**src/rtl/round_robin_arbiter_if.sv**
```systemverilog
// Request/grant bundle between the requesters and the round-robin arbiter.
// master drives request and grantReady; slave (the arbiter) returns the registered grant.
interface round_robin_arbiter_if #(
  parameter int REQUESTERS = 8
);
  logic [REQUESTERS-1:0] request;
  logic                  grantReady;
  logic                  grantValid;
  logic [REQUESTERS-1:0] grantOneHot;

  modport master (
    output request,
    output grantReady,
    input  grantValid,
    input  grantOneHot
  );

  modport slave (
    input  request,
    input  grantReady,
    output grantValid,
    output grantOneHot
  );
endinterface

```
**src/rtl/round_robin_arbiter.sv**
```systemverilog
// Round-robin arbiter with a registered one-hot grant held until downstream accepts it.
//   state      | meaning
//   ST_IDLE    | no grant held, arbitrate from ptr every cycle
//   ST_GRANT   | grant held; on grantReady advance ptr past winner and re-arbitrate
module round_robin_arbiter #(
  parameter int REQUESTERS = 8
) (
  input  logic                       clk,
  input  logic                       reset_n,
  round_robin_arbiter_if.slave       arb
);
  localparam int PW = $clog2(REQUESTERS);
  localparam logic [PW:0]             NREQ = (PW+1)'(REQUESTERS);
  localparam logic [PW-1:0]           LAST = PW'(REQUESTERS - 1);
  localparam logic [REQUESTERS-1:0]   ONE  = REQUESTERS'(1);

  localparam logic [0:0] ST_IDLE  = 1'b0;
  localparam logic [0:0] ST_GRANT = 1'b1;

  logic [0:0]              state;
  logic [PW-1:0]           ptr;
  logic [REQUESTERS-1:0]   grant_q;
  logic                    valid_q;

  logic                    accept;
  logic [PW-1:0]           gidx;
  logic [PW-1:0]           base;
  logic [2*REQUESTERS-1:0] req_dbl;
  logic [REQUESTERS-1:0]   req_rot;
  logic                    found;
  logic [PW-1:0]           off;
  logic [PW:0]             sum;
  logic [PW:0]             sum_wrap;
  logic [PW-1:0]           win;
  logic [REQUESTERS-1:0]   win_oh;

  assign accept = (state == ST_GRANT) && arb.grantReady;

  // On accept the search starts just past the granted index, so the winner
  // of a held grant only becomes eligible again after everyone else ahead of it.
  always_comb begin
    gidx = '0;
    for (int i = 0; i < REQUESTERS; i++) begin
      if (grant_q[i]) gidx = i[PW-1:0];
    end
    base = ptr;
    if (accept) base = (gidx == LAST) ? '0 : gidx + 1'b1;
  end

  // Rotate the request vector so index base sits at bit 0, then take the lowest set bit.
  always_comb begin
    req_dbl = {arb.request, arb.request};
    req_rot = req_dbl[base +: REQUESTERS];
    found   = 1'b0;
    off     = '0;
    for (int i = REQUESTERS - 1; i >= 0; i--) begin
      if (req_rot[i]) begin
        found = 1'b1;
        off   = i[PW-1:0];
      end
    end
    sum      = {1'b0, base} + {1'b0, off};
    sum_wrap = sum - NREQ;
    win      = (sum >= NREQ) ? sum_wrap[PW-1:0] : sum[PW-1:0];
    win_oh   = found ? (ONE << win) : '0;
  end

  always_ff @(posedge clk) begin
    if (!reset_n) begin
      state   <= ST_IDLE;
      ptr     <= '0;
      grant_q <= '0;
      valid_q <= 1'b0;
    end else begin
      case (state)
        ST_IDLE: begin
          if (found) begin
            state   <= ST_GRANT;
            grant_q <= win_oh;
            valid_q <= 1'b1;
          end
        end
        ST_GRANT: begin
          if (arb.grantReady) begin
            ptr <= base;
            if (found) begin
              grant_q <= win_oh;
              valid_q <= 1'b1;
            end else begin
              state   <= ST_IDLE;
              grant_q <= '0;
              valid_q <= 1'b0;
            end
          end
        end
        default: begin
          state   <= ST_IDLE;
          grant_q <= '0;
          valid_q <= 1'b0;
        end
      endcase
    end
  end

  assign arb.grantOneHot = grant_q;
  assign arb.grantValid  = valid_q;
endmodule

```
**src/flat_wrapper.sv**
```systemverilog
// flat-port wrapper written by rule: the top's interface ports become plain ports
module round_robin_arbiter_flat 
#(
  parameter int REQUESTERS = 8
)
  (clk, reset_n, arb_request, arb_grantReady, arb_grantValid, arb_grantOneHot);
  round_robin_arbiter_if #(.REQUESTERS(REQUESTERS)) arb_i ();
  input  logic clk;
  input  logic reset_n;
  input wire logic [$bits(arb_i.request)-1:0] arb_request;
  input wire logic [$bits(arb_i.grantReady)-1:0] arb_grantReady;
  output wire logic [$bits(arb_i.grantValid)-1:0] arb_grantValid;
  output wire logic [$bits(arb_i.grantOneHot)-1:0] arb_grantOneHot;
  assign arb_i.request = arb_request;
  assign arb_i.grantReady = arb_grantReady;
  assign arb_grantValid = arb_i.grantValid;
  assign arb_grantOneHot = arb_i.grantOneHot;
  round_robin_arbiter #(.REQUESTERS(REQUESTERS)) u_core (.clk(clk), .reset_n(reset_n), .arb(arb_i));
endmodule
```
**config.mk**
```make
export PLATFORM = asap7
export DESIGN_NAME = round_robin_arbiter_flat
export DESIGN_NICKNAME = d
export VERILOG_FILES = /design/src/rtl/round_robin_arbiter_if.sv /design/src/rtl/round_robin_arbiter.sv /design/src/flat_wrapper.sv
export SDC_FILE = /design/constraint.sdc
export NUM_CORES = 1
export LEC_CHECK = 0
export CAP_MARGIN = 20
export CORE_UTILIZATION = 45
export CORNER = WC
export CTS_BUF_LIST = BUFx16f_ASAP7_75t_R
export CTS_CLUSTER_SIZE = 24
export DETAILED_ROUTE_END_ITERATION = 10
export DONT_BUFFER_PORTS = 1
export SLEW_MARGIN = 20
export SYNTH_ARGS = -nofsm -noshare
export SYNTH_HDL_FRONTEND = slang
export SYNTH_SLANG_ARGS = --single-unit
```
**constraint.sdc**
```tcl
# times in ps, capacitances in fF
create_clock -name clk -period 1600 [get_ports clk]
set_input_delay 320 -clock clk [delete_from_list [all_inputs] [get_ports clk]]
set_output_delay 320 -clock clk [all_outputs]
set_load 1 [all_outputs]
```
**asap7_excerpts/config.mk**
```make
# Excerpt of asap7/config.mk
# The design's config.mk overrides what is set with ?=.
export DONT_USE_CELLS          = *x1p*_ASAP7* *xp*_ASAP7*
export DONT_USE_CELLS          += SDF* ICG*
export MIN_ROUTING_LAYER       ?= M2
export MIN_CLK_ROUTING_LAYER   ?= M4
export MAX_ROUTING_LAYER       ?= M7
```
**asap7_excerpts/tech.lef**
```lef
# Excerpt of asap7/lef/asap7_tech_1x_201209.lef
LAYER M2
  TYPE ROUTING ;
  DIRECTION HORIZONTAL ;
  WIDTH 0.018 ;
  PITCH 0.045 0.036 ;
END M2
LAYER M3
  TYPE ROUTING ;
  DIRECTION VERTICAL ;
  PITCH 0.036 ;
  WIDTH 0.018 ;
END M3
LAYER M4
  TYPE ROUTING ;
  DIRECTION HORIZONTAL ;
  PITCH 0.048 ;
  WIDTH 0.024 ;
END M4
LAYER M5
  TYPE ROUTING ;
  DIRECTION VERTICAL ;
  PITCH 0.048 ;
  WIDTH 0.024 ;
END M5
LAYER M6
  TYPE ROUTING ;
  DIRECTION HORIZONTAL ;
  PITCH 0.064 ;
  WIDTH 0.032 ;
END M6
LAYER M7
  TYPE ROUTING ;
  DIRECTION VERTICAL ;
  PITCH 0.064 ;
  WIDTH 0.032 ;
  TYPE ROUTING ;
  DIRECTION VERTICAL ;
END M7
# Excerpt of asap7/lef/asap7sc7p5t_28_R_1x_220121a.lef
SITE asap7sc7p5t
  CLASS CORE ;
  SIZE 0.054 BY 0.270 ;
END asap7sc7p5t
```
**asap7_excerpts/setRC.tcl**
```tcl
# Excerpt of asap7/setRC.tcl
# Resistance in kohm and capacitance in fF, per um of wire. Final timing uses extracted values instead.
set_layer_rc -layer M2 -resistance 4.62311E-02 -capacitance 1.84542E-01
set_layer_rc -layer M3 -resistance 3.63251E-02 -capacitance 1.53955E-01
set_layer_rc -layer M4 -resistance 2.03083E-02 -capacitance 1.89434E-01
set_layer_rc -layer M5 -resistance 1.93005E-02 -capacitance 1.71593E-01
set_layer_rc -layer M6 -resistance 1.18619E-02 -capacitance 1.76146E-01
set_layer_rc -layer M7 -resistance 1.25311E-02 -capacitance 1.47030E-01
set_wire_rc -signal -resistance 3.23151E-02 -capacitance 1.73323E-01
set_wire_rc -clock -resistance 5.13971E-02 -capacitance 1.44549E-01
```
**asap7_excerpts/cells.lib**
```liberty
/* An excerpt, not the whole library; the values are those that the flow read. It holds, for a
   selection of cell families, the type with the most total area after synthesis of run 1. It also
   covers part of the worst setup path after synthesis of run 1. Some of that path's arcs have their
   delay table, in full. Where several tables fit an arc's edges, the slowest sets its delay; tables
   that set no delay on this path are left out. The other tables are samples, cut to their first
   index points. All files have the units and conditions of the first. Other cells, attributes and
   tables are omitted. */
/* asap7/lib/NLDM/asap7sc7p5t_AO_RVT_SS_nldm_211120.lib.gz */
library (asap7sc7p5t_AO_RVT_SS_nldm_211120) {
  delay_model : table_lookup;
  capacitive_load_unit (1,ff);
  leakage_power_unit : "1pW";
  time_unit : "1ps";
  voltage_unit : "1V";
  nom_temperature : 100;
  nom_voltage : 0.63;
  operating_conditions (PVT_0P63V_100C) {
    process : 1;
    temperature : 100;
    voltage : 0.63;
  }
  cell (AO221x1_ASAP7_75t_R) {
    area : 0.1458;
    leakage_power () {
      value : 1552.65;
    }
    pin (Y) {
      direction : output;
      function : "(A1 * A2) + (B1 * B2) + (C)";
    }
    pin (A1) {
      direction : input;
      capacitance : 0.437155;
      rise_capacitance : 0.434319;
      fall_capacitance : 0.437155;
    }
    pin (A2) {
      direction : input;
      capacitance : 0.404668;
      rise_capacitance : 0.403759;
      fall_capacitance : 0.404668;
    }
    pin (B1) {
      direction : input;
      capacitance : 0.483656;
      rise_capacitance : 0.483545;
      fall_capacitance : 0.483656;
    }
    pin (B2) {
      direction : input;
      capacitance : 0.451061;
      rise_capacitance : 0.451061;
      fall_capacitance : 0.44697;
    }
    pin (C) {
      direction : input;
      capacitance : 0.447895;
      rise_capacitance : 0.443705;
      fall_capacitance : 0.447895;
    }
  }
}
/* asap7/lib/NLDM/asap7sc7p5t_INVBUF_RVT_SS_nldm_220122.lib.gz */
library (asap7sc7p5t_INVBUF_RVT_SS_nldm_211120) {
  lu_table_template (delay_template_7x7_x1) {
    variable_1 : input_net_transition;
    variable_2 : total_output_net_capacitance;
  }
  cell (INVx4_ASAP7_75t_R) {
    area : 0.08748;
    pin (Y) {
      direction : output;
      function : "!A";
      timing () {
        related_pin : "A";
        timing_sense : negative_unate;
        timing_type : combinational;
        cell_fall (delay_template_7x7_x1) {
          index_1 ("5, 10, 20, 40, 80, 160, 320");
          index_2 ("2.88, 5.76, 11.52, 23.04, 46.08, 92.16, 184.32");
          values ( \
            "7.70976, 11.2413, 18.2451, 32.2159, 60.1782, 116.112, 227.898", \
            "9.56496, 13.1347, 20.1504, 34.0861, 62.0793, 117.882, 229.699", \
            "12.7485, 16.8706, 24.0388, 38.1007, 66.0984, 121.776, 233.512", \
            "17.1784, 22.9865, 31.6428, 45.6489, 73.6816, 129.7, 241.129", \
            "23.169, 31.2518, 43.417, 60.9618, 89.1489, 144.35, 255.389", \
            "31.1597, 42.3885, 59.3723, 84.2743, 119.596, 175.844, 287.706", \
            "41.7039, 57.6585, 81.3109, 115.935, 165.69, 236.954, 350.07" \
          );
        }
      }
    }
    pin (A) {
      direction : input;
      capacitance : 2.17094;
      rise_capacitance : 2.17094;
      fall_capacitance : 2.16903;
    }
  }
}
/* asap7/lib/NLDM/asap7sc7p5t_OA_RVT_SS_nldm_211120.lib.gz */
library (asap7sc7p5t_OA_RVT_SS_nldm_211120) {
  lu_table_template (delay_template_7x7_x1) {
    variable_1 : input_net_transition;
    variable_2 : total_output_net_capacitance;
  }
  power_lut_template (power_template_7x7_x1) {
    variable_1 : input_transition_time;
    variable_2 : total_output_net_capacitance;
  }
  cell (OA211x2_ASAP7_75t_R) {
    area : 0.11664;
    leakage_power () {
      value : 2244.72;
    }
    pin (Y) {
      direction : output;
      function : "(A1 * B * C) + (A2 * B * C)";
      internal_power () {
        related_pin : "C";
        when : "(!A1 * A2 * B)";
        rise_power (power_template_7x7_x1) {
          index_1 ("5, 10, 20");
          index_2 ("1.44, 2.88, 5.76");
          values ( \
            "0.144204, 0.147983, 0.153356", \
            "0.143526, 0.147316, 0.152739", \
            "0.142332, 0.146423, 0.15177" \
          );
        }
      }
    }
    pin (A1) {
      direction : input;
      capacitance : 0.452518;
      rise_capacitance : 0.450054;
      fall_capacitance : 0.452518;
    }
    pin (A2) {
      direction : input;
      capacitance : 0.481403;
      rise_capacitance : 0.481403;
      fall_capacitance : 0.480953;
    }
    pin (B) {
      direction : input;
      capacitance : 0.364942;
      rise_capacitance : 0.364942;
      fall_capacitance : 0.359935;
    }
    pin (C) {
      direction : input;
      capacitance : 0.375156;
      rise_capacitance : 0.375156;
      fall_capacitance : 0.368269;
    }
  }
  cell (OA21x2_ASAP7_75t_R) {
    area : 0.10206;
    pin (Y) {
      direction : output;
      function : "(A1 * B) + (A2 * B)";
      timing () {
        related_pin : "A2";
        timing_sense : positive_unate;
        timing_type : combinational;
        cell_rise (delay_template_7x7_x1) {
          index_1 ("5, 10, 20, 40, 80, 160, 320");
          index_2 ("1.44, 2.88, 5.76, 11.52, 23.04, 46.08, 92.16");
          values ( \
            "29.5848, 35.3592, 45.4641, 64.3641, 101.466, 175.329, 322.85", \
            "31.1378, 36.9426, 47.0642, 66.0335, 103.02, 176.994, 324.393", \
            "34.4244, 40.1702, 50.2731, 69.1992, 106.305, 180.182, 327.698", \
            "40.7443, 46.4653, 56.5357, 75.4078, 112.544, 186.43, 333.962", \
            "50.5105, 56.3339, 66.6191, 85.5884, 122.577, 196.467, 344.012", \
            "64.0367, 69.9439, 80.5234, 99.415, 136.62, 210.302, 357.714", \
            "82.2653, 89.0499, 99.8085, 118.842, 156.047, 230.186, 377.94" \
          );
        }
      }
    }
    pin (A1) {
      direction : input;
      capacitance : 0.513005;
      rise_capacitance : 0.508331;
      fall_capacitance : 0.513005;
    }
    pin (A2) {
      direction : input;
      capacitance : 0.542924;
      rise_capacitance : 0.542924;
      fall_capacitance : 0.542145;
    }
    pin (B) {
      direction : input;
      capacitance : 0.531608;
      rise_capacitance : 0.531608;
      fall_capacitance : 0.525547;
    }
  }
}
/* asap7/lib/NLDM/asap7sc7p5t_SEQ_RVT_SS_nldm_220123.lib */
library (asap7sc7p5t_SEQ_RVT_SS_nldm_220123) {
  power_lut_template (passive_power_template_7x1) {
    variable_1 : input_transition_time;
  }
  cell (DFFHQNx1_ASAP7_75t_R) {
    area : 0.2916;
    leakage_power () {
      value : 3148.24;
    }
    pin (QN) {
      direction : output;
      function : "IQN";
    }
    pin (CLK) {
      direction : input;
      capacitance : 0.446638;
      rise_capacitance : 0.446567;
      fall_capacitance : 0.446638;
      internal_power () {
        when : "(!D * !QN)";
        fall_power (passive_power_template_7x1) {
          index_1 ("5, 10, 20");
          values ( \
            "0.451302, 0.449199, 0.445102" \
          );
        }
      }
    }
    pin (D) {
      direction : input;
      capacitance : 0.524726;
      rise_capacitance : 0.524726;
      fall_capacitance : 0.518657;
    }
    ff (IQN,IQNN) {
      clocked_on : "CLK";
      next_state : "!D";
    }
  }
}
/* asap7/lib/NLDM/asap7sc7p5t_SIMPLE_RVT_SS_nldm_211120.lib.gz */
library (asap7sc7p5t_SIMPLE_RVT_SS_nldm_211120) {
  lu_table_template (delay_template_7x7_x1) {
    variable_1 : input_net_transition;
    variable_2 : total_output_net_capacitance;
  }
  cell (AND2x2_ASAP7_75t_R) {
    area : 0.08748;
    leakage_power () {
      value : 2258.46;
    }
    pin (Y) {
      direction : output;
      function : "(A * B)";
    }
    pin (A) {
      direction : input;
      capacitance : 0.447496;
      rise_capacitance : 0.447496;
      fall_capacitance : 0.437154;
    }
    pin (B) {
      direction : input;
      capacitance : 0.490388;
      rise_capacitance : 0.489888;
      fall_capacitance : 0.490388;
    }
  }
  cell (NAND2x1_ASAP7_75t_R) {
    area : 0.08748;
    leakage_power () {
      value : 1019.9;
    }
    pin (Y) {
      direction : output;
      function : "(!A) + (!B)";
    }
    pin (A) {
      direction : input;
      capacitance : 0.924899;
      rise_capacitance : 0.924899;
      fall_capacitance : 0.89242;
    }
    pin (B) {
      direction : input;
      capacitance : 0.924444;
      rise_capacitance : 0.924352;
      fall_capacitance : 0.924444;
    }
  }
  cell (XNOR2x2_ASAP7_75t_R) {
    area : 0.16038;
    pin (Y) {
      direction : output;
      function : "(A * B) + (!A * !B)";
      timing () {
        related_pin : "A";
        timing_sense : negative_unate;
        timing_type : combinational;
        when : "!B";
        cell_fall (delay_template_7x7_x1) {
          index_1 ("5, 10, 20, 40, 80, 160, 320");
          index_2 ("1.44, 2.88, 5.76, 11.52, 23.04, 46.08, 92.16");
          values ( \
            "50.7673, 56.3379, 65.3392, 80.7869, 109.402, 165.441, 277.077", \
            "52.5217, 58.1019, 67.1152, 82.5435, 111.156, 167.175, 278.821", \
            "55.9613, 61.532, 70.52, 85.9452, 114.58, 170.627, 282.257", \
            "62.1239, 67.681, 76.6786, 92.1107, 120.769, 176.804, 288.444", \
            "70.9354, 76.5282, 85.5282, 100.951, 129.561, 185.586, 297.196", \
            "83.8612, 89.4026, 98.4174, 113.812, 142.421, 198.468, 310.076", \
            "102.893, 108.437, 117.478, 132.947, 161.579, 217.725, 329.188" \
          );
        }
      }
    }
    pin (A) {
      direction : input;
      capacitance : 0.902191;
      rise_capacitance : 0.901377;
      fall_capacitance : 0.902191;
    }
    pin (B) {
      direction : input;
      capacitance : 0.858791;
      rise_capacitance : 0.858791;
      fall_capacitance : 0.773648;
    }
  }
}
```
Word-level counts from Yosys, hierarchy flattened --
Index checks and enable logic that the tools add are counted.
Word-level totals: register bits 13, output and inout port bits 9, word-level logic and storage cells 53
Operators by class: bitwise gates (word level) 1, mux-type cells 36, eq/ne operators 3, $add $sub $neg 3, $lt $le $gt $ge 1, shift-type cells 2, reduce and logical (&&, ||, !) cells 3
Operators by type and width (count):
- $mux 3 | 17
- $mux 8 | 3
- $pmux 8 s2 | 1
- $shiftx 16x4->8 | 1
- $mux 1 | 13
- $shl 1x3->8 const A | 1
- $add 3x3->4 | 1
- $ge 4x4->1 const B | 1
- $pmux 1 s2 | 2
- $reduce_and 2->1 | 2
- $add 3x1->3 const B | 1
- $eq 3x3->1 const B | 1
- $sub 3x1->3 const B | 1
- $ne 2x1->1 const B | 1
- $ne 2x2->1 const B | 1
- $logic_and 1x1->1 | 1
- $not 1->1 | 1

Longest topological paths before layout --
Gate-level depths: netlist of run 1.
depth in word-level cells 26, gate-level depth with buffers 18, gate-level depth less buffers 17

Worst setup path before layout of run 1 --
OpenSTA, ideal clock, no wires.
kind input port to flip-flop, start point in arb_grantReady, end point reg u_core.grant_q[2] (netlist: u_core.arb.grantOneHot[2]), buffers on the path 2, stages on the path 18, setup time 27.7 ps, data required time 1572.3 ps, arrival 988.3 ps, setup slack 584.0 ps, cells stage by stage BUFx6f INVx4 BUFx12f OR3x1 AOI21x1 OAI21x1 OA211x2 OR3x1 OA211x2 INVx1 OA21x2 NOR2x1 FAx1 XNOR2x2 NOR2x1 AO21x1 AO32x1 AND2x4
On the way: longest elaborated chain between the ends 18
RTL lines:
- from (decl) | line flat_wrapper.sv:11 | input wire logic [$bits(arb_i.grantReady)-1:0] arb_grantReady;
- $logic_and 1x1->1 | line round_robin_arbiter.sv:37 | assign accept = (state == ST_GRANT) && arb.grantReady;
- $mux 3 | line round_robin_arbiter.sv:47 | if (accept) base = (gidx == LAST) ? '0 : gidx + 1'b1;
- $shiftx 16x4->8 | line round_robin_arbiter.sv:53 | req_rot = req_dbl[base +: REQUESTERS];
- $mux 3 (8 in series) | line round_robin_arbiter.sv:57 | if (req_rot[i]) begin
- $add 3x3->4 | line round_robin_arbiter.sv:62 | sum = {1'b0, base} + {1'b0, off};
- $ge 4x4->1 or $sub 3x1->3 (tied branches) | line round_robin_arbiter.sv:64, round_robin_arbiter.sv:63
- $mux 3 | line round_robin_arbiter.sv:64 | win = (sum >= NREQ) ? sum_wrap[PW-1:0] : sum[PW-1:0];
- $shl 1x3->8 | line round_robin_arbiter.sv:65 | win_oh = found ? (ONE << win) : '0;
- $mux 8 | line round_robin_arbiter.sv:86 | if (found) begin
- $mux 8 | line round_robin_arbiter.sv:84 | if (arb.grantReady) begin
- $pmux 8 s2 | line round_robin_arbiter.sv:75 | case (state)
- to (signal assigned) | line round_robin_arbiter.sv:79 | grant_q <= win_oh;
- to (signal assigned) | line round_robin_arbiter.sv:87 | grant_q <= win_oh;
- to (decl) | line round_robin_arbiter.sv:22 | logic [REQUESTERS-1:0] grant_q;
Parallel ways exist; a longest one is shown, timed or not. The select of a mux whose other input is x is not followed. A chain may end at the register's enable or synchronous reset.

Worst setup path in the final report of run 1 --
start point in arb_grantReady, end point reg u_core.grant_q[4] (netlist: u_core.arb.grantOneHot[4])
The elaborated chain is that of the path after synthesis.

The excerpt's cells in the synthesized netlist of run 1 --
Instances and area:
- DFFHQNx1 | count 13, total area 3.791 µm²
- OA211x2 | count 21, total area 2.449 µm²
- AND2x2 | count 18, total area 1.575 µm²
- AO221x1 | count 9, total area 1.312 µm²
- NAND2x1 | count 15, total area 1.312 µm²
- OA21x2 | count 11, total area 1.123 µm²
- XNOR2x2 | count 2, total area 0.321 µm²
- INVx4 | count 1, total area 0.087 µm²
- other types (32) | count 129, total area 13.982 µm²
- total | count 219, total area 25.952 µm²

Cell delays on the worst setup path before layout of run 1 --
OpenSTA, ideal clock, no wires.
Start of the path: kind input port to flip-flop, input arrival 320.0 ps
Arc by arc:
- BUFx6f | timing arc A->Y, edge in and out rise->rise, slew at the input 0.0 ps, fanout 8, load capacitance 6.18 fF, arc delay 22.9 ps
- INVx4 | timing arc A->Y, edge in and out rise->fall, slew at the input 20.8 ps, fanout 2, load capacitance 2.65 fF, arc delay 12.6 ps
- BUFx12f | timing arc A->Y, edge in and out fall->fall, slew at the input 12.0 ps, fanout 10, load capacitance 5.28 fF, arc delay 25.9 ps
- OR3x1 | timing arc C->Y, edge in and out fall->fall, slew at the input 12.3 ps, fanout 2, load capacitance 1.59 fF, arc delay 51.3 ps
- AOI21x1 | timing arc B->Y, edge in and out fall->rise, slew at the input 28.2 ps, fanout 9, load capacitance 5.84 fF, arc delay 55.0 ps
- OAI21x1 | timing arc A1->Y, edge in and out rise->fall, slew at the input 92.7 ps, fanout 3, load capacitance 1.21 fF, arc delay 27.9 ps
- OA211x2 | timing arc B->Y, edge in and out fall->fall, slew at the input 30.6 ps, fanout 2, load capacitance 1.02 fF, arc delay 59.5 ps
- OR3x1 | timing arc B->Y, edge in and out fall->fall, slew at the input 22.4 ps, fanout 2, load capacitance 0.78 fF, arc delay 46.6 ps
- OA211x2 | timing arc B->Y, edge in and out fall->fall, slew at the input 19.6 ps, fanout 1, load capacitance 0.58 fF, arc delay 53.7 ps
- INVx1 | timing arc A->Y, edge in and out fall->rise, slew at the input 20.1 ps, fanout 1, load capacitance 0.54 fF, arc delay 14.0 ps
- OA21x2 | timing arc A2->Y, edge in and out rise->rise, slew at the input 14.8 ps, fanout 1, load capacitance 0.96 fF, arc delay 30.8 ps
- NOR2x1 | timing arc B->Y, edge in and out rise->fall, slew at the input 15.9 ps, fanout 1, load capacitance 1.84 fF, arc delay 19.8 ps
- FAx1 | timing arc B->CON, edge in and out fall->rise, slew at the input 28.8 ps, fanout 2, load capacitance 1.80 fF, arc delay 52.2 ps
- XNOR2x2 | timing arc A->Y, edge in and out rise->fall, slew at the input 83.6 ps, fanout 2, load capacitance 1.88 fF, arc delay 73.2 ps
- NOR2x1 | timing arc A->Y, edge in and out fall->rise, slew at the input 21.7 ps, fanout 1, load capacitance 0.53 fF, arc delay 17.4 ps
- AO21x1 | timing arc A2->Y, edge in and out rise->rise, slew at the input 20.7 ps, fanout 4, load capacitance 1.72 fF, arc delay 36.5 ps
- AO32x1 | timing arc A3->Y, edge in and out rise->rise, slew at the input 31.4 ps, fanout 1, load capacitance 0.91 fF, arc delay 40.5 ps
- AND2x4 | timing arc B->Y, edge in and out rise->rise, slew at the input 24.4 ps, fanout 1, load capacitance 0.52 fF, arc delay 28.5 ps
End of the path: arrival 988.3 ps, data required time 1572.3 ps, setup slack 584.0 ps

==> summary.md, run 1 <==
| Metric | Value |
|---|---|
| Pwr dens | `4170 mW/mm2` |
| Final Critical Period | `998 ps` |
| Fill count | `289` |
| H-tree depth | `1` |
| Worst Tran Pin Value | `168 ps` |
| Die Y-Extent | `9.59 um` |
| Die area | `92.0 um2` |
| CTS Sinks | `13` |
| WL M4 | `42 um` |
| Setup CP Type | `input pin to flop` |
| Commonest non-fill, non-tap cell in the layout | `OA211x2` |
| RePlAce Congestion | `0.567` |
| Max-cap violation count | `0` |
| Warnings from Yosys | `1` |
| WP data arrival | `1029 ps` |
| Drt pass-1 iters | `4` |
| Root buffer cell | `BUFx16f` |
| Distinct cells, synth | `40` |
| Post-DP HPWL | `439 um` |
| Largest net degree at the start of global routing | `18` |
| Clock Latency Late Sink | `50 ps` |
| Main combinational cell family by area after synthesis | `compound AO/OA/AOI/OAI gates` |
| Final Hold Vio Count | `0` |
| I/O Buffers | `0` |
| Post-CTS Hold Buffers | `0` |
| Most frequent cells in the layout | `OA211x2, AND2x2, INVx1, NAND2x1, DFFHQNx1` |
| #FFs+latches synth | `13` |
| Worst-path fanout max | `17` |
| DR WL/cell | `2.09 um` |
| Vias after detailed routing | `2,051` |
| Reg2reg start | `u_core.state$_SDFF_PN0_` |
| Period utilisation layout | `62.4%` |
| Layout area overhead | `4.38%` |
| Initial core utilization | `47.1%` |
| Top routing layer in use | `M5` |
| Fmax | `1000 MHz` |
| Antenna-violating nets left | `0` |
| Hold Crit Class | `flop to flop` |
| Endpoint kind of the worst setup timing path | `flop` |
| Compound-cell area share of the yosys netlist | `40.3%` |
| Clock Skews | `1.76 ps` |
| Congestion Overflow GR | `0` |
| Relative slew margins | `47.5%` |
| Slowest CP cell | `XNOR2x2` |
| CTS resizes | `0` |
| CP Launch Point | `arb_grantReady` |
| Max VDD drop | `0.000817 V` |
| Hold_sp | `u_core.ptr[2]$_SDFFE_PN0P_` |
| Largest stage delay, worst path | `77 ps` |
| Slew Viols, Final | `0` |
| Post-Syn Area per Cell | `0.119 um2` |
| WL M2 | `205 um` |
| First-pass GRT wire length | `870 um` |
| Ant. Diodes | `0` |
| Cells after synthesis | `219` |
| RSZ-0062 raised after global routing | `no` |
| M3 wire len | `285 um` |
| Startpoint class of the critical path | `input pin` |
| Nets | `222` |
| Post-synthesis xor/xnor area fraction | `1.24%` |
| DRC viols | `0` |
| Die X | `9.59 um` |
| Share of post-route cells with drive strength above 1 | `36.8%` |
| CTS max path bufs | `2` |
| Row count | `27` |
| DR iter-0 viols | `30` |
| Cells after DPL | `259` |
| Core ar. | `55.1 um2` |
| Adder-cell share of the synthesized area | `0.787%` |
| I/O pin count | `20` |
| Non-Filler Instances | `263` |
| Setup TNS | `0 ps` |
| Req. time, crit path | `1631 ps` |
| GRT Total Usage | `7.51%` |
| Simple-Gate Fraction of Synth Area | `33.9%` |
| Synthesized Nets | `231` |
| Clk slew on worst S/H paths | `12 ps` |
| Post-Route WL | `549 um` |
| Dpl ws | `555 ps` |
| Final setup vio count | `0` |
| CTS tree | `done` |
| Final Worst Setup Slack | `602 ps` |
| Static leakage | `303 nW` |
| Vias per inst | `7.80` |
| Post-synthesis sequential area ratio | `14.6%` |
| Mapped Area | `26.0 um2` |
| Cts bufs inserted | `3` |
| CP cell instances | `INVx4, OR5x1, AO31x2, NAND2x1, AO221x1, OA31x2, AO221x1, OA21x2, NOR2x1, FAx1, XNOR2x2, NOR2x1, AO21x1, AO32x1, AND2x4` |
| Vias in the first global route | `1,836` |
| Post-CTS Setup Inserts | `0` |
| Outcome | `complete, no violations` |
power breakdown:
part | internal (W) | total, W | switching (W)
Combinational | 0.0000403 | 0.0000850 | 0.0000445
Sequential | 0.0000119 | 0.0000143 | 0.00000232
Clock | 0.0000102 | 0.0000137 | 0.00000348
layout make-up:
class / instances / area (um2) / share of cell area (%)
Tap cell: 54 / 1.57 / 5.81
Clock inverter: 1 / 0.0583 / 0.215
Multi-Input combinational cell: 173 / 19.8 / 73.0
Clock buffer: 3 / 0.962 / 3.55
Sequential cell: 13 / 3.79 / 14.0
Inverter: 19 / 0.933 / 3.44
cells by family (layout without fill, tap and decap cells):
| kind of cell | Yosys count | after routing |
|---|---|---|
| AO/OA/AOI/OAI | 83 | 83 |
| XOR/XNOR | 2 | 2 |
| adder cells (fa/ha/maj) | 1 | 1 |
| buffers and inverters | 33 | 23 |
| flip-flops | 13 | 13 |
| AND/OR/NAND/NOR | 87 | 87 |
synthesized netlist by cell type:
cell type,count,share of area [%]
NAND2x1,15,5.1
NOR2x1,9,3.0
AO21x2,2,0.79
OR3x1,10,3.4
AOI211x1,1,0.67
BUFx3,4,1.3
NAND2x2,1,0.56
AO221x1,9,5.1
OR4x1,1,0.39
AO31x2,3,2.7
AND2x2,18,6.1
AOI221x1,1,0.79
AND5x1,1,0.45
DFFHQNx1,13,15
AO32x1,9,4.0
XNOR2x2,2,1.2
INVx2,2,0.45
AND4x1,12,4.7
BUFx4f,1,0.45
AO22x1,2,1.0
AND3x1,7,2.4
OA21x2,11,4.3
AND2x4,4,2.2
FAx1,1,0.79
AOI21x1,2,0.90
BUFx6f,2,1.1
OR5x1,1,0.45
INVx1,15,2.5
BUFx12f,1,1.0
BUFx2,6,1.7
OR2x2,1,0.34
AO211x2,1,0.90
AND5x2,1,1.1
INVx4,1,0.34
AO21x1,12,4.0
NOR3x1,6,3.7
OA211x2,21,9.4
INVx3,1,0.28
OA31x2,4,3.4
OAI21x1,5,2.2
sequential cells by signal (all words and copies together), names as in the netlist:
register and count:
u_core.arb.grantOneHot 8, u_core.arb.grantValid 1, u_core.ptr 3, u_core.state 1
through the flow:
stage | cell area, um2 | util [%] | hold WS (ps) | total power, W
finish | 27.1 | 49.2 | 117 | 0.000113
floorplan | 26.0 | - | 109 | 0.0000932
global route | 27.1 | 49.2 | 124 | 0.000117
global placement | 26.1 | 47.3 | 116 | 0.0000983
CTS | 27.1 | 49.2 | 118 | 0.000112
detailed placement | 26.1 | 47.3 | 115 | 0.0000984
metal layers:
layer / up-vias / track usage (%)
M3: 111 / 15.9
M1: 812 / -
M2: 1108 / 16.4
M6: 0 / 0
M7: - / 0
M4: 20 / 2.14
M5: 0 / 1.76
final timing paths:
path | depth (start not counted) | slack, ps | endpoint
max | 15 | 602 | u_core.arb.grantOneHot[4]$_SDFFE_PN0P_
min | 2 | 117 | u_core.ptr[2]$_SDFFE_PN0P_
max reg2reg | 16 | 627 | u_core.arb.grantOneHot[4]$_SDFFE_PN0P_
min reg2reg | 2 | 117 | u_core.ptr[2]$_SDFFE_PN0P_
worst max-delay path: cells and delay by family:
family	cells	cell delay [ps]
AOI/OAI and AO/OA	7	353
xor gates and xnor gates	1	77
adders and majority gates	1	51
buffers and inverters	1	11
and+or+nand+nor	5	215
Power figures use the tool's default switching activity.
==> run 2, diff against run 1 <==
Clock period 1600 ps to 1040 ps, I/O delays scaled along.
==> run 2 against run 1 <==
Utilization is 0.13 points higher. Critical path type is now flop to flop. First-iteration DRC count up 83%. Critical path depth stayed put. Sequential share of layout area about the same. Final cell count is 0.38% higher. Worst hold slack got worse by 0.80 ps. Clock power grew 54%. Routed wire length grew 1.6%. Flip-flop and latch count did not move. Critical endpoint is now u_core.arb.grantOneHot[6]$_SDFFE_PN0P_. Register-to-register slack got worse by 510 ps.
==> summary.md, run 2 (synthesis results as in run 1) <==
| Metric | Value |
|---|---|
| Setup CP Type | `flop to flop` |
| Vias in the first global route | `1,878 (+2.3%)` |
| Max VDD drop | `0.00183 V (+120%)` |
| R2R setup slack | `121 ps (-506 ps)` |
| Max FFs per register | `8 (unchanged)` |
| Req. time, crit path | `1072 ps (-559 ps)` |
| Fmax | `1090 MHz` |
| Relative slew margins | `48.9% (+1.4 points)` |
| CTS resizes | `0 (unchanged)` |
| Ant. Diodes | `0 (unchanged)` |
| Initial core utilization | `47.1% (unchanged)` |
| Share of post-route cells with drive strength above 1 | `37.1% (+0.30 points)` |
| WL M4 | `57 um (+36%)` |
| Slowest CP cell | `DFFHQNx1` |
| Worst-path fanout max | `13 (-4)` |
| Worst path bufs/invs | `2 (+1)` |
| Placed cell area | `26.1 um2 (+0.28%)` |
| Largest stage delay, worst path | `97 ps (+20 ps)` |
| Static leakage | `304 nW (+0.31%)` |
| Root buffer cell | `BUFx16f` |
| Post-DP HPWL | `445 um (+1.5%)` |
| Multi-input logic area | `19.8 um2 (unchanged)` |
| I/O Buffers | `0 (unchanged)` |
| Finished layout cell area | `27.2 um2 (+0.27%)` |
| Congestion Overflow GR | `0 (unchanged)` |
| Startpoint class of the critical path | `flop` |
| Commonest non-fill, non-tap cell in the layout | `OA211x2` |
| Outcome | `complete, no violations` |
| H-tree depth | `1 (unchanged)` |
| WP data arrival | `951 ps (-78 ps)` |
| RePlAce Congestion | `0.570 (+0.58%)` |
| Hold Crit Class | `flop to flop` |
| Worst Tran Pin Value | `163 ps (-4.40 ps)` |
| WL M2 | `201 um (-2.0%)` |
| DR iter-0 viols | `55 (+83%)` |
| Post-CTS Setup Inserts | `0 (unchanged)` |
| Post-CTS Hold Buffers | `0 (unchanged)` |
| Sequential cell area | `3.79 um2 (unchanged)` |
| First-pass GRT wire length | `901 um (+3.6%)` |
| Layout area overhead | `4.66%` |
| CTS Sinks | `13 (unchanged)` |
| Antenna-violating nets left | `0 (unchanged)` |
| Final Critical Period | `919 ps` |
| Nets | `223 (+0.45%)` |
| RSZ-0062 raised after global routing | `no` |
| Endpoint kind of the worst setup timing path | `flop` |
| Cells after DPL | `260 (+0.39%)` |
| CTS max path bufs | `2 (unchanged)` |
| CP cell instances | `INVx1, AO211x2, AOI211x1, OA31x2, INVx1, OA31x2, AO221x1, OA21x2, NOR2x1, FAx1, XNOR2x2, NOR2x1, AO21x1, AO32x1, AND2x4` |
| Pwr dens | `6400 mW/mm2 (+53%)` |
| Die Y-Extent | `9.59 um (unchanged)` |
| CTS tree | `done` |
| Most frequent cells in the layout | `OA211x2, AND2x2, INVx1, NAND2x1, DFFHQNx1` |
| DRC viols | `0 (unchanged)` |
| Setup TNS | `0 ps (unchanged)` |
| Fill count | `295 (+2.1%)` |
| Post-Route WL | `558 um (+1.6%)` |
| Slew Viols, Final | `0 (unchanged)` |
| Cts bufs inserted | `3 (unchanged)` |
| M3 wire len | `278 um (-2.5%)` |
| Vias per inst | `8.03 (+3.0%)` |
| Max-cap violation count | `0 (unchanged)` |
| Period utilisation layout | `88.3%` |
| Clock Skews | `1.58 ps (-0.183 ps)` |
| I/O pin count | `20 (unchanged)` |
| Clk slew on worst S/H paths | `12 ps (about the same)` |
| DR WL/cell | `2.11 um (+1.3%)` |
| Final Hold Vio Count | `0 (unchanged)` |
| Final setup vio count | `0 (unchanged)` |
| Non-Filler Instances | `264 (+0.38%)` |
| Core ar. | `55.1 um2 (unchanged)` |
| Die X | `9.59 um (unchanged)` |
| Vias after detailed routing | `2,121 (+3.4%)` |
| Row count | `27 (unchanged)` |
| Drt pass-1 iters | `4 (unchanged)` |
| Largest net degree at the start of global routing | `18 (unchanged)` |
| Clock Latency Late Sink | `49 ps (about the same)` |
| Top routing layer in use | `M5` |
| Die area | `92.0 um2 (unchanged)` |
| Crit-path leading delay family | `compound AO/OA/AOI/OAI gates` |
| GRT Total Usage | `7.56% (+0.047 points)` |
run 2: cell type report:
| class | count | area share, % |
|---|---|---|
| sequential | 13 | 14.0 |
| clock buffer | 3 | 3.54 |
| timing repair buffer | 1 | 0.268 |
| multi-input combinational | 173 | 72.8 |
| inverter | 19 | 3.44 |
| tap | 54 | 5.80 |
| clock inverter | 1 | 0.215 |
run 2: layer usage:
metal / track usage [%] / vias up
M1: - / 814
M4: 1.87 / 24
M7: 0 / -
M3: 15.5 / 168
M6: 0 / 0
M2: 17.3 / 1115
M5: 1.76 / 0
run 2: metrics by stage:
| stage | power [W] | util, % | hold slack [ps] | setup WS [ps] |
|---|---|---|---|---|
| final | 0.000174 | 49.3 | 117 | 121 |
| after CTS | 0.000173 | 49.3 | 117 | 122 |
| after global routing | 0.000180 | 49.3 | 123 | 84.2 |
| after floorplan | 0.000143 | - | 109 | 136 |
| after detailed placement | 0.000152 | 47.4 | 116 | 101 |
| after global placement | 0.000151 | 47.4 | 116 | 112 |
run 2: worst paths after layout:
check / endpoint / from / cells after the start
setup reg to reg: u_core.arb.grantOneHot[6]$_SDFFE_PN0P_ / u_core.arb.grantOneHot[7]$_SDFFE_PN0P_ / 15
hold / removal: u_core.ptr[2]$_SDFFE_PN0P_ / u_core.ptr[2]$_SDFFE_PN0P_ / 2
hold reg to reg: u_core.ptr[2]$_SDFFE_PN0P_ / u_core.ptr[2]$_SDFFE_PN0P_ / 2
setup / recovery: u_core.arb.grantOneHot[6]$_SDFFE_PN0P_ / u_core.arb.grantOneHot[7]$_SDFFE_PN0P_ / 15
run 2: report_power, final:
| group | switching [W] | leakage, nW | internal [W] |
|---|---|---|---|
| Combinational | 0.0000687 | 247 | 0.0000620 |
| Sequential | 0.00000343 | 35.0 | 0.0000183 |
| Clock | 0.00000531 | 21.9 | 0.0000157 |
| Total | 0.0000774 | 304 | 0.0000961 |
run 2: worst reg2reg max path: stages (launching register included):
cell,delay [ps]
DFFHQNx1,97
INVx1,81
AO211x2,70
AOI211x1,19
OA31x2,72
INVx1,94
OA31x2,88
AO221x1,57
OA21x2,42
NOR2x1,20
FAx1,51
XNOR2x2,77
NOR2x1,19
AO21x1,42
AO32x1,45
AND2x4,30
